===== src/rtl/audio_dac_pkg.sv =====
// Shared constants and parameter-legality helpers for the 4-bit ladder audio DAC.
package audio_dac_pkg;

    localparam int DAC_W = 4;
    localparam logic [DAC_W-1:0] SAT_CODE = 4'd15;

    localparam int WIN_LOG2_MIN = 4;
    localparam int WIN_LOG2_MAX = 10;
    localparam int GAIN_MIN     = 0;
    localparam int GAIN_MAX     = 3;

    function automatic bit win_log2_legal(input int w);
        return (w >= WIN_LOG2_MIN) && (w <= WIN_LOG2_MAX);
    endfunction

    function automatic bit gain_legal(input int g);
        return (g >= GAIN_MIN) && (g <= GAIN_MAX);
    endfunction

endpackage


===== src/rtl/pwm_window_count.sv =====
// One audio channel: synchronizes the PWM bit, counts ones over the window and
// turns the window count into a gained, saturated 4-bit ladder code.
module pwm_window_count
    import audio_dac_pkg::*;
#(
    parameter int C_win_log2 = 6,
    parameter int C_gain     = 0
) (
    input  logic             clk,
    input  logic             rst_n,
    input  logic             pwm_i,
    input  logic             win_end_i,
    output logic [DAC_W-1:0] code_o
);

    localparam int W  = C_win_log2;
    localparam int GW = W + 4;
    // 2^W: a gained count at or above this no longer fits the top ladder bits
    localparam logic [GW-1:0] FULL_SCALE = GW'(1) << W;

    logic          sync1_q;
    logic          sync2_q;
    logic [W:0]    acc_q;
    logic [W:0]    acc_d;
    logic [W:0]    cnt_s;
    logic [GW-1:0] gain_s;

    // Two-stage synchronizer for the asynchronous PWM input
    always_ff @(posedge clk or negedge rst_n) begin
        if (!rst_n) begin
            sync1_q <= 1'b0;
            sync2_q <= 1'b0;
        end else begin
            sync1_q <= pwm_i;
            sync2_q <= sync1_q;
        end
    end

    // Window count includes the current sample; accumulator restarts at window end
    always_comb begin
        cnt_s = acc_q + {{W{1'b0}}, sync2_q};
        if (win_end_i) begin
            acc_d = {(W+1){1'b0}};
        end else begin
            acc_d = cnt_s;
        end
    end

    // Apply static gain and saturate to full-scale code
    always_comb begin
        gain_s = {3'b000, cnt_s} << C_gain;
        if (gain_s >= FULL_SCALE) begin
            code_o = SAT_CODE;
        end else begin
            code_o = gain_s[W-1:W-4];
        end
    end

    // Ones accumulator for the current window
    always_ff @(posedge clk or negedge rst_n) begin
        if (!rst_n) begin
            acc_q <= {(W+1){1'b0}};
        end else begin
            acc_q <= acc_d;
        end
    end

endmodule


===== src/rtl/audio_pwm_dac4.sv =====
// Stereo PWM-to-4-bit-ladder audio back end: shared window phase, mute and
// sample strobe around two per-channel window counters.
module audio_pwm_dac4
    import audio_dac_pkg::*;
#(
    parameter int C_win_log2 = 6,
    parameter int C_gain     = 0
) (
    input  logic             clk,
    input  logic             rst_n,
    input  logic             in_l,
    input  logic             in_r,
    input  logic             mute,
    output logic [DAC_W-1:0] out_l,
    output logic [DAC_W-1:0] out_r,
    output logic             sample_strobe
);

    localparam int W = C_win_log2;

    if (!win_log2_legal(C_win_log2)) begin : g_bad_win_log2
        $error("audio_pwm_dac4: C_win_log2 outside legal range");
    end
    if (!gain_legal(C_gain)) begin : g_bad_gain
        $error("audio_pwm_dac4: C_gain outside legal range");
    end

    logic [W-1:0]     phase_q;
    logic [W-1:0]     phase_d;
    logic             win_end_s;
    logic [DAC_W-1:0] code_l_s;
    logic [DAC_W-1:0] code_r_s;
    logic [DAC_W-1:0] out_l_q;
    logic [DAC_W-1:0] out_l_d;
    logic [DAC_W-1:0] out_r_q;
    logic [DAC_W-1:0] out_r_d;
    logic             strobe_q;

    pwm_window_count #(
        .C_win_log2 (C_win_log2),
        .C_gain     (C_gain)
    ) u_chan_l (
        .clk       (clk),
        .rst_n     (rst_n),
        .pwm_i     (in_l),
        .win_end_i (win_end_s),
        .code_o    (code_l_s)
    );

    pwm_window_count #(
        .C_win_log2 (C_win_log2),
        .C_gain     (C_gain)
    ) u_chan_r (
        .clk       (clk),
        .rst_n     (rst_n),
        .pwm_i     (in_r),
        .win_end_i (win_end_s),
        .code_o    (code_r_s)
    );

    // Free-running phase; the last phase of the window is the update slot
    always_comb begin
        phase_d   = phase_q + {{(W-1){1'b0}}, 1'b1};
        win_end_s = (phase_q == {W{1'b1}});
    end

    // Mute wins over a window-end load; otherwise hold the last code
    always_comb begin
        if (mute) begin
            out_l_d = {DAC_W{1'b0}};
            out_r_d = {DAC_W{1'b0}};
        end else if (win_end_s) begin
            out_l_d = code_l_s;
            out_r_d = code_r_s;
        end else begin
            out_l_d = out_l_q;
            out_r_d = out_r_q;
        end
    end

    // Phase, output codes and strobe registers
    always_ff @(posedge clk or negedge rst_n) begin
        if (!rst_n) begin
            phase_q  <= {W{1'b0}};
            out_l_q  <= {DAC_W{1'b0}};
            out_r_q  <= {DAC_W{1'b0}};
            strobe_q <= 1'b0;
        end else begin
            phase_q  <= phase_d;
            out_l_q  <= out_l_d;
            out_r_q  <= out_r_d;
            strobe_q <= win_end_s;
        end
    end

    assign out_l         = out_l_q;
    assign out_r         = out_r_q;
    assign sample_strobe = strobe_q;

endmodule

===== config.mk =====
export PLATFORM = ihp-sg13g2
export DESIGN_NAME = audio_pwm_dac4
export DESIGN_NICKNAME = d
export VERILOG_FILES = /design/src/rtl/audio_dac_pkg.sv /design/src/rtl/pwm_window_count.sv /design/src/rtl/audio_pwm_dac4.sv
export SDC_FILE = /design/constraint.sdc
export NUM_CORES = 1
export LEC_CHECK = 0
export ABC_AREA = 1
export BUFFER_PORTS_ARGS = -buffer_cell sg13g2_buf_2
export CORE_MARGIN = 24
export CORE_UTILIZATION = 56
export CTS_CLUSTER_DIAMETER = 100
export DETAILED_ROUTE_END_ITERATION = 8
export GPL_TIMING_DRIVEN = 0
export PLACE_DENSITY = 0.9
export SYNTH_ARGS = -nofsm -noshare
export SYNTH_HDL_FRONTEND = slang
export SYNTH_SLANG_ARGS = --single-unit

===== constraint.sdc =====
create_clock -name clk -period 1.05 [get_ports clk]
set_input_delay 0.0525 -clock clk [delete_from_list [all_inputs] [get_ports clk]]
set_output_delay 0.0525 -clock clk [all_outputs]
set_load 0.1 [all_outputs]

==> flow_summary.yaml, run 1 <==
setup_path:
  cp_num_buf_inv: 1
  cp_top_family: "simple AND/OR/NAND/NOR gates"
  critPathMaxFanout: 2
  path_class: "flop to flop"
  cp_slowest_stage_delay_ns: 0.20
  required_ns: 1.18
  path_cells: "nand3_1, nor3_2, buf_1, xnor2_1, nand3_1, nand2_2, nand2_2"
  endpoint_kind: "flop"
  slowest_stage: "dfrbpq_1"
  critical_path_arrival_ns: 1.19
  worstSetupStartpointType: "flop"
power_and_ir_drop:
  switching_share: 0.241
  internal_power_w: 0.00241
  p_sw_w: 0.000763
  ir_drop_mv: 6.86
  p_leak_nw: 95.4
  clockPowerShare: 0.157
  pwr-share-seq: 0.661
  combinationalPowerShare: 0.182
  power.density_nw_per_um2: 1000
  finalPower_w: 0.00317
sta:
  rsz0062_at_grt: "true"
  fin_ws_ns: -0.0106
  finClkSkew_ns: 0.0157
  tightest_slew_ns: 0.236
  slew_headroom: 0.906
  maxSlewViolCount: 0
  hold_violations: 0
  min_period_over_period: 1.01
  drv_fanout: 0
  hold_ws_ns: 0.0713
  setup_viol: 3
  max_freq_mhz: 943
  min_period_ns: 1.06
cts:
  clock_latency_ns: 0.25
  cts-htree-levels: 3
  clock_path_buffers: 2
  cts_sinks: 33
  clockRootBuffer: "buf_2"
  cts_buffers: 9
  cts_tree: "done"
  clk_pin_slew_ns: 0.07
min_path:
  hold_path_class: "input pin to flop"
logic_synthesis:
  synth_top_area_frac: 0.642
  ys_ff_latch: 33
  synth_top_area_cell: "dfrbpq_1"
  netlist_area_sq_um: 2520
  yosysWarnings: 1
  ys_types: 17
  synth_area_leaders: "dfrbpq_1 (64%), nand2_1 (11%), xnor2_1 (4.6%), nand3_1 (3.6%), nor2_1 (3.2%)"
  synthCells: 136
  avgSynthCellArea_sq_um: 18.5
  syn_nets: 141
  synth_seq_area_share: 0.642
drt:
  dr_wl_metal3_mm: 1.48
  drt_wl_total_mm: 4.54
  drtPass1Iterations: 4
  wl_metal4_um: 302
  vias: 1145
  drc_errors: 0
  vias_per_cell: 5.81
  drt_iter0_drc: 77
  drt-metal2-wl_mm: 2.75
  wl_per_cell_um: 23.1
  ant_nets: 0
final_layout:
  multiInputGateArea_sq_um: 896
  syn2layout_area_growth_pct: 25.9
  ff_latch_area_sq_um: 1630
  fin_util: 0.739
  drive_gt1_frac: 0.325
  nNetsFinal: 197
  antennaDiodeCount: 0
  final_cell_mix: "dfrbpq_1 (26), buf_1 (25), buf_2 (23)"
  layout_commonest_cell: "dfrbpq_1"
  fill_cells: 165
global_routing:
  grtUsageTotal: 0.0479
  grt.overflow.total: 0
  grt_pass1_vias: 1054
  antenna_found_initial: 0
  grt_max_degree: 9
  grt_pass1_wl_mm: 6.65
floorplanning:
  start_util: 0.587
  rows: 17
  die-area_sq_um: 13200
  dieWidth_um: 115
  die-height_um: 115
  core_sq_um: 4290
  n_tap_cell: 0
  ioPinCount: 14
placed_design:
  pre_cts_ws_ns: -0.150
  port_buffers: 13
  place.gp.congestion: 0.448
  dp_hpwl_mm: 2.92
run:
  cap_viol_max_count: 0
outcome:
  violations: "setup timing"
  status: "finished, violations left"
[final cells by class]
cell class / count / area share
Buffer: 1 / 0.00286
Clock buffer: 9 / 0.0258
Clock inverter: 7 / 0.0120
Inverter: 14 / 0.0258
Multi-Input combinational cell: 88 / 0.283
Sequential cell: 33 / 0.514
Timing Repair Buffer: 45 / 0.136
[power groups by stage]
stage               logic (W)  clock network [W]  registers (W)
detailed placement   0.000463                  0        0.00211
global route         0.000634           0.000567        0.00211
floorplan            0.000349                  0        0.00208
global placement     0.000416                  0        0.00209
finish               0.000578           0.000497        0.00210
CTS                  0.000486           0.000507        0.00208
[synth_stat cells]
| cell type | number |
|---|---|
| nand2_1 | 37 |
| dfrbpq_1 | 33 |
| inv_1 | 13 |
| nor2_1 | 11 |
| nand3_1 | 10 |
| xnor2_1 | 8 |
| nand4_1 | 4 |
| nor3_1 | 4 |
| xor2_1 | 3 |
| a21oi_1 | 2 |
| and3_1 | 2 |
| nand2_2 | 2 |
| nor2b_2 | 2 |
| nor3_2 | 2 |
| buf_2 | 1 |
| inv_2 | 1 |
| nor2_2 | 1 |
[cells by family after synthesis]
kind of cell	count (synthesis)	synth area share
AOI/OAI and AO/OA	2	0.00721
xor gates and xnor gates	11	0.0634
buffers and inverters	15	0.0346
DFF	33	0.642
and+or+nand+nor	75	0.252
[path summary, 6_finish.rpt]
path	from	end	slack, ns	cells past startpoint
max	u_chan_l.acc_q[1]	out_l[2]	-0.01	7
min	mute	out_l[1]	0.07	4
max reg2reg	u_chan_l.acc_q[1]	out_l[2]	-0.01	7
min reg2reg	u_chan_r.sync1_q	u_chan_r.sync2_q	0.20	0
max in group asynchronous	rst_n	sample_strobe	0.51	3
min in group asynchronous	rst_n	u_chan_l.acc_q[3]	0.12	2
[tightest hold or removal path: stages]
cell and delay, ns:
buf_2 0.07, nor2_2 0.08, nand2_1 0.05, nand2_1 0.04
[state kept, by name, indices dropped and copies added (netlist names)]
signal	flops
sample_strobe	1
out_l	4
u_chan_r.sync1_q	1
u_chan_l.sync2_q	1
u_chan_l.sync1_q	1
u_chan_l.acc_q	7
out_r	4
u_chan_r.sync2_q	1
u_chan_r.acc_q	7
phase_q	6
[per-layer routing]
| layer | track usage | share of wire | vias to the layer above |
|---|---|---|---|
| Metal4 | 0.00111 | 0.067 | 3 |
| Metal3 | 0.0653 | 0.33 | 51 |
| Metal1 | - | - | 578 |
| Metal2 | 0.134 | 0.61 | 513 |
| Metal5 | 0 | 0.0018 | - |
[per-stage QoR]
stage	std cells	TNS [ns]	area (sq um)
floorplan	136	0	2520
global placement	149	0	2630
detailed placement	155	-1.59	2680
CTS	181	0	2930
global route	197	-0.379	3170
finish	197	-0.0131	3170
[what timing repair did]
action,CTS,global route
endpoints found under the hold margin,2,0
pin swaps,6,19
hold buffers,2,0
setup buffers,8,16
resized for setup,6,27
endpoints found under the setup margin,17,17
Note: power is estimated with default switching activity, not from simulation.
==> run 2, diff against run 1 <==
Settings changed: ABC_AREA 1 to unset.
==> run 2 against run 1 <==
The run still ends with setup timing unresolved. Sequential share of layout area increased by 1.9 points. Clock power decreased by 3%. Non-clock buffer count decreased by 6. Count of clock-buffer cells in the layout unchanged. Fmax increased by 0.56%. Flip-flop and latch count unchanged. Largest power group unchanged. Highest routed layer is now Metal4.
==> flow_summary.yaml, run 2 <==
logic_synthesis:
  synth_seq_area_share: 0.649
  ys_ff_latch: 33
  syn_nets: 122
  synth_top_area_frac: 0.649
  avgSynthCellArea_sq_um: 21.3
  ys_types: 20
  synth_area_leaders: "dfrbpq_1 (65%), xnor2_1 (5.2%), xor2_1 (4.7%), nor2_1 (4.4%), a221oi_1 (3.5%)"
  synthTopCellsByCount: "dfrbpq_1 (33), nor2_1 (15), inv_1 (9), xnor2_1 (9), xor2_1 (8)"
  synth.most_common_cell: "dfrbpq_1"
  synthCells: 117
  yosysWarnings: 1
  synthFlopType: "dfrbpq_1"
  netlist_area_sq_um: 2490
  synth_top_area_cell: "dfrbpq_1"
placed_design:
  place.gp.congestion: 0.476
  pre_cts_ws_ns: -0.257
  port_buffers: 13
  dp_hpwl_mm: 2.77
global_routing:
  grt_max_degree: 9
  use_metal4: 0.00406
  use_metal2: 0.115
  busiest_layer: "Metal2"
  use_metal3: 0.0695
  grt_pass1_vias: 1025
  grt_pass1_wl_mm: 6.30
  antenna_found_initial: 0
  grtUsageTotal: 0.0456
  grt.overflow.total: 0
floorplanning:
  dieWidth_um: 115
  ioPinCount: 14
  die-area_sq_um: 13200
  rows: 16
  core_sq_um: 4010
  n_tap_cell: 0
  die-height_um: 115
  start_util: 0.622
power_and_ir_drop:
  switching_share: 0.222
  combinationalPowerShare: 0.124
  p_leak_nw: 86.2
  ir_drop_mv: 6.32
  power.density_nw_per_um2: 1000
  clockPowerShare: 0.159
  pwr-share-seq: 0.717
  internal_power_w: 0.00237
  p_sw_w: 0.000676
cts:
  clk_pin_slew_ns: 0.06
  cts_buffers: 9
  clock_path_buffers: 2
  clockRootBuffer: "buf_2"
  clock_latency_ns: 0.24
  cts-htree-levels: 3
  cts_tree: "done"
  cts_sinks: 33
final_layout:
  final_cell_mix: "dfrbpq_1 (29), buf_2 (24), buf_1 (18)"
  drive_gt1_frac: 0.216
  nNetsFinal: 171
  syn2layout_area_growth_pct: 22.1
  fin_util: 0.760
  layout_commonest_cell: "dfrbpq_1"
  top_regs: "u_chan_l.acc_q: 7 flops, u_chan_r.acc_q: 7 flops, phase_q: 6 flops"
  fill_cells: 134
  antennaDiodeCount: 0
setup_path:
  cp-endpoint: "out_l[0]"
  cp_slowest_stage_delay_ns: 0.20
  path_class: "flop to flop"
  path_cells: "and4_1, nand3_1, buf_2, buf_8, buf_1, a221oi_1"
  required_ns: 1.13
  worstSetupStartpointType: "flop"
  endpoint_kind: "flop"
  r2r_setup_slack_ns: -0.005
  critPathMaxFanout: 8
  r2r_end: "out_l[0]"
  reg2reg_depth: 6
  slowest_stage: "dfrbpq_2"
  critical_path.startpoint: "phase_q[1]"
  timing.rr.start: "phase_q[1]"
  critical_path_arrival_ns: 1.14
drt:
  drt_iter0_drc: 90
  drt_wl_total_mm: 4.52
  vias_per_cell: 6.43
  ant_nets: 0
  wl_per_cell_um: 26.4
  drtPass1Iterations: 4
  vias: 1099
  drc_errors: 0
sta:
  slew_headroom: 0.903
  fin_ws_ns: -0.00469
  max_freq_mhz: 948
  drv_fanout: 0
  hold_ws_ns: 0.200
  min_period_over_period: 1.00
  finClkSkew_ns: 0.00976
  hold_violations: 0
  maxSlewViolCount: 0
  tightest_slew_ns: 0.244
  min_period_ns: 1.05
  rsz0062_at_grt: "true"
  setup_viol: 1
run:
  cap_viol_max_count: 0
outcome:
  violations: "setup timing"
  status: "finished, violations left"
min_path:
  hold_path_class: "flop to flop"
## run 2: cell count changes after synthesis, sizes merged, moves of 3 or more
cell	delta
a221oi	+6
and4	+5
inv	-4
nand2	-32
nand3	-5
nor2	+3
nor3	-5
nor4	+5
xor2	+5
## run 2: power groups by stage
stage | combinational, W | clock (W) | sequential [W]
floorplan | 0.000252 | 0 | 0.00216
global placement | 0.000307 | 0 | 0.00218
detailed placement | 0.000346 | 0 | 0.00220
CTS | 0.000359 | 0.000480 | 0.00218
global route | 0.000419 | 0.000554 | 0.00221
finish | 0.000378 | 0.000484 | 0.00219
## run 2: final cells by class
type,instances,area (sq um),share of cell area
Sequential cell,33,1620,0.534
Multi-Input combinational cell,72,833,0.274
Timing Repair Buffer,38,377,0.124
Clock buffer,9,81.6,0.0268
Inverter,10,56.2,0.0185
Clock inverter,7,38.1,0.0125
Buffer,2,32.7,0.0107
## run 2: worst min-delay path by stage
stage / cells past startpoint / to / slack (ns) / start
global placement: 1 / u_chan_r.sync1_q / 0.14 / in_r
global route: 0 / u_chan_l.sync2_q / 0.20 / u_chan_l.sync1_q
CTS: 0 / u_chan_l.sync2_q / 0.20 / u_chan_l.sync1_q
detailed placement: 1 / u_chan_r.sync1_q / 0.14 / in_r
finish: 0 / u_chan_l.sync2_q / 0.20 / u_chan_l.sync1_q
floorplan: 0 / u_chan_l.sync1_q / 0.08 / in_l
## run 2: through the flow
stage                     cell area [sq um]  power (W)  setup TNS (ns)  instances
after floorplan                        2490    0.00241               0        117
after global placement                 2610    0.00248         -0.0511        130
after detailed placement               2670    0.00254           -3.28        139
after CTS                              2920    0.00302               0        163
after global routing                   3040    0.00318          -0.449        171
final                                  3040    0.00305        -0.00469        171
## run 2: cell families after synthesis
| group | synth area share |
|---|---|
| AOI/OAI and AO/OA | 0.0459 |
| xor gates and xnor gates | 0.0991 |
| buffers and inverters | 0.0299 |
| DFF | 0.649 |
| and+or+nand+nor | 0.176 |
## run 2: worst max-delay path, delay by kind of cell (launching register included)
| kind | cells | cell delay [ns] |
|---|---|---|
| and+or+nand+nor | 2 | 0.27 |
| buffers and inverters | 3 | 0.26 |
| DFF | 1 | 0.20 |
| AOI/OAI and AO/OA | 1 | 0.17 |
## run 2: what timing repair did
item                       CTS  global route
hold endpoints to repair     3             0
setup endpoints to repair   19            17
pin swaps                    4            10
hold buffers                 3             0
gates resized for setup     11             8
setup buffers                5             9
## run 2: metal layers
metal	wire length [um]	vias to the layer above
Metal3	1910	51
Metal4	252	0
Metal5	0	-
Metal2	2360	509
Metal1	-	539
==> run 3, diff against run 2 <==
--- a/config.mk
+++ b/config.mk
@@ -14,2 +14,3 @@
 export PLACE_DENSITY = 0.9
+export REMOVE_ABC_BUFFERS = 1
 export SYNTH_ARGS = -nofsm -noshare
==> constraint.sdc (replaced) <==
create_clock -name clk -period 1.05 [get_ports clk]
set_input_delay 0 -clock clk [delete_from_list [all_inputs] [get_ports clk]]
set_output_delay 0 -clock clk [all_outputs]
set_load 0.1 [all_outputs]
==> run 3 against run 2 <==
The run still ends with setup timing unresolved. Sequential share of layout area shrank 0.86 points. Power grew 0.32%. Worst setup slack better by 0.0032 ns. Clock skew increased by 0.00078 ns. Count of clock-buffer cells in the layout unchanged. Largest cell class unchanged. Die area unchanged. Wire length shrank 8.4%. Highest routed layer unchanged. Global-route usage up 0.29 points.
==> flow_summary.yaml, run 3 (same netlist as run 2, synthesis figures left out) <==
power_and_ir_drop:
  p_leak_nw: 78.0
  power.density_nw_per_um2: 985
  ir_drop_mv: 6.90
sta:
  rsz0062_at_grt: "true"
  fin_ws_ns: -0.00150
  hold_violations: 0
  min_period_ns: 1.05
  slew_headroom: 0.904
  tightest_slew_ns: 0.240
  max_freq_mhz: 951
  min_period_over_period: 1.00
  hold_ws_ns: 0.0795
  setup_viol: 1
  drv_fanout: 0
  maxSlewViolCount: 0
  finClkSkew_ns: 0.0105
final_layout:
  multiInputGateArea_sq_um: 836
  antennaDiodeCount: 0
  ff_latch_area_sq_um: 1630
  fin_util: 0.775
  layout_commonest_cell: "dfrbpq_1"
  final_cell_mix: "dfrbpq_1 (25), buf_2 (22), buf_1 (22)"
  top_regs: "u_chan_l.acc_q: 7 flops, u_chan_r.acc_q: 7 flops, phase_q: 6 flops"
  syn2layout_area_growth_pct: 24.7
  nNetsFinal: 175
  drive_gt1_frac: 0.240
  design_area_sq_um: 3110
  fill_cells: 155
drt:
  drt_iter0_drc: 88
  drtPass1Iterations: 4
  drc_errors: 0
  vias: 1068
  vias_per_cell: 6.10
  drt_wl_total_mm: 4.14
  ant_nets: 0
  wl_per_cell_um: 23.6
cts:
  cts_sinks: 33
  clock_latency_ns: 0.25
  clockRootBuffer: "buf_2"
  cts_buffers: 9
  clk_pin_slew_ns: 0.06
  cts_tree: "done"
  cts-htree-levels: 3
  clock_path_buffers: 2
global_routing:
  grt.overflow.total: 0
  grt_max_degree: 9
  grt_pass1_wl_mm: 6.62
  antenna_found_initial: 0
  grtUsageTotal: 0.0485
  grt_pass1_vias: 1046
floorplanning:
  dieWidth_um: 115
  ioPinCount: 14
  core_sq_um: 4010
  rows: 16
  die-height_um: 115
  n_tap_cell: 0
  die-area_sq_um: 13200
  start_util: 0.622
min_path:
  hold_path_class: "input pin to asynchronous set/reset pin"
run:
  cap_viol_max_count: 0
outcome:
  violations: "setup timing"
  status: "finished, violations left"
setup_path:
  worstSetupStartpointType: "flop"
  critical_path_arrival_ns: 1.16
  critPathMaxFanout: 5
  endpoint_kind: "flop"
  required_ns: 1.16
  path_class: "flop to flop"
  reg2reg_depth: 6
placed_design:
  pre_cts_ws_ns: -0.397
  dp_hpwl_mm: 2.55
  port_buffers: 13
  place.gp.congestion: 0.458
  place_area_sq_um: 2660
-- run 3: changes by cell type in the layout (fill, tap and decap cells not counted) --
cell / change
dfrbpq_2: +4
buf_8: +1
buf_2: -2
nor2_2: +1
buf_1: +4
buf_4: +1
nor2_1: -1
inv_4: +1
inv_2: -1
dfrbpq_1: -4
-- run 3: final timing paths --
kind	to	start	slack, ns
max	out_r[1]	phase_q[0]	-0.002
min	u_chan_l.acc_q[2]	rst_n	0.08
max reg2reg	out_r[1]	phase_q[0]	-0.002
min reg2reg	u_chan_r.sync2_q	u_chan_r.sync1_q	0.20
max in group asynchronous	u_chan_l.acc_q[0]	rst_n	0.42
min in group clk	u_chan_r.sync2_q	u_chan_r.sync1_q	0.20
-- run 3: repair_timing --
action / in CTS / in global routing
pin swaps: 6 / 11
resized for setup: 18 / 9
hold endpoints to repair: 10 / 0
endpoints found under the setup margin: 22 / 9
gates cloned: 0 / 0
setup buffers: 10 / 10
hold buffers: 3 / 0
-- run 3: area by class of cell --
type | count | share of cell area
sequential | 33 | 0.525
multi-input combinational | 72 | 0.269
timing repair buffer | 44 | 0.148
clock buffer | 9 | 0.0263
inverter | 10 | 0.0193
clock inverter | 7 | 0.0123
-- run 3: worst max-delay path: stages, from the launching register on --
cell      delay [ns]
dfrbpq_2        0.19
and4_1          0.17
nand3_1         0.11
buf_4           0.12
buf_8           0.08
buf_1           0.09
a221oi_1        0.15
-- run 3: per-layer routing --
metal / vias up / GRT usage / wire length, um
Metal3: 40 / 0.0669 / 1710
Metal5: - / 0 / 0
Metal1: 540 / - / -
Metal4: 0 / 0.00222 / 251
Metal2: 488 / 0.133 / 2180
-- run 3: per-stage QoR --
| step | setup TNS (ns) | cells | total power [W] |
|---|---|---|---|
| final | -0.00150 | 175 | 0.00306 |
| after global routing | -0.445 | 175 | 0.00319 |
| after CTS | 0 | 165 | 0.00300 |
| after detailed placement | -4.87 | 137 | 0.00252 |
| after global placement | -7.33 | 128 | 0.00249 |
| after floorplan | -2.08 | 115 | 0.00241 |
-- run 3: report_power, final --
group	internal (W)	switching, W
clock network	0.000188	0.000307
registers	0.00203	0.000159
logic	0.000181	0.000197
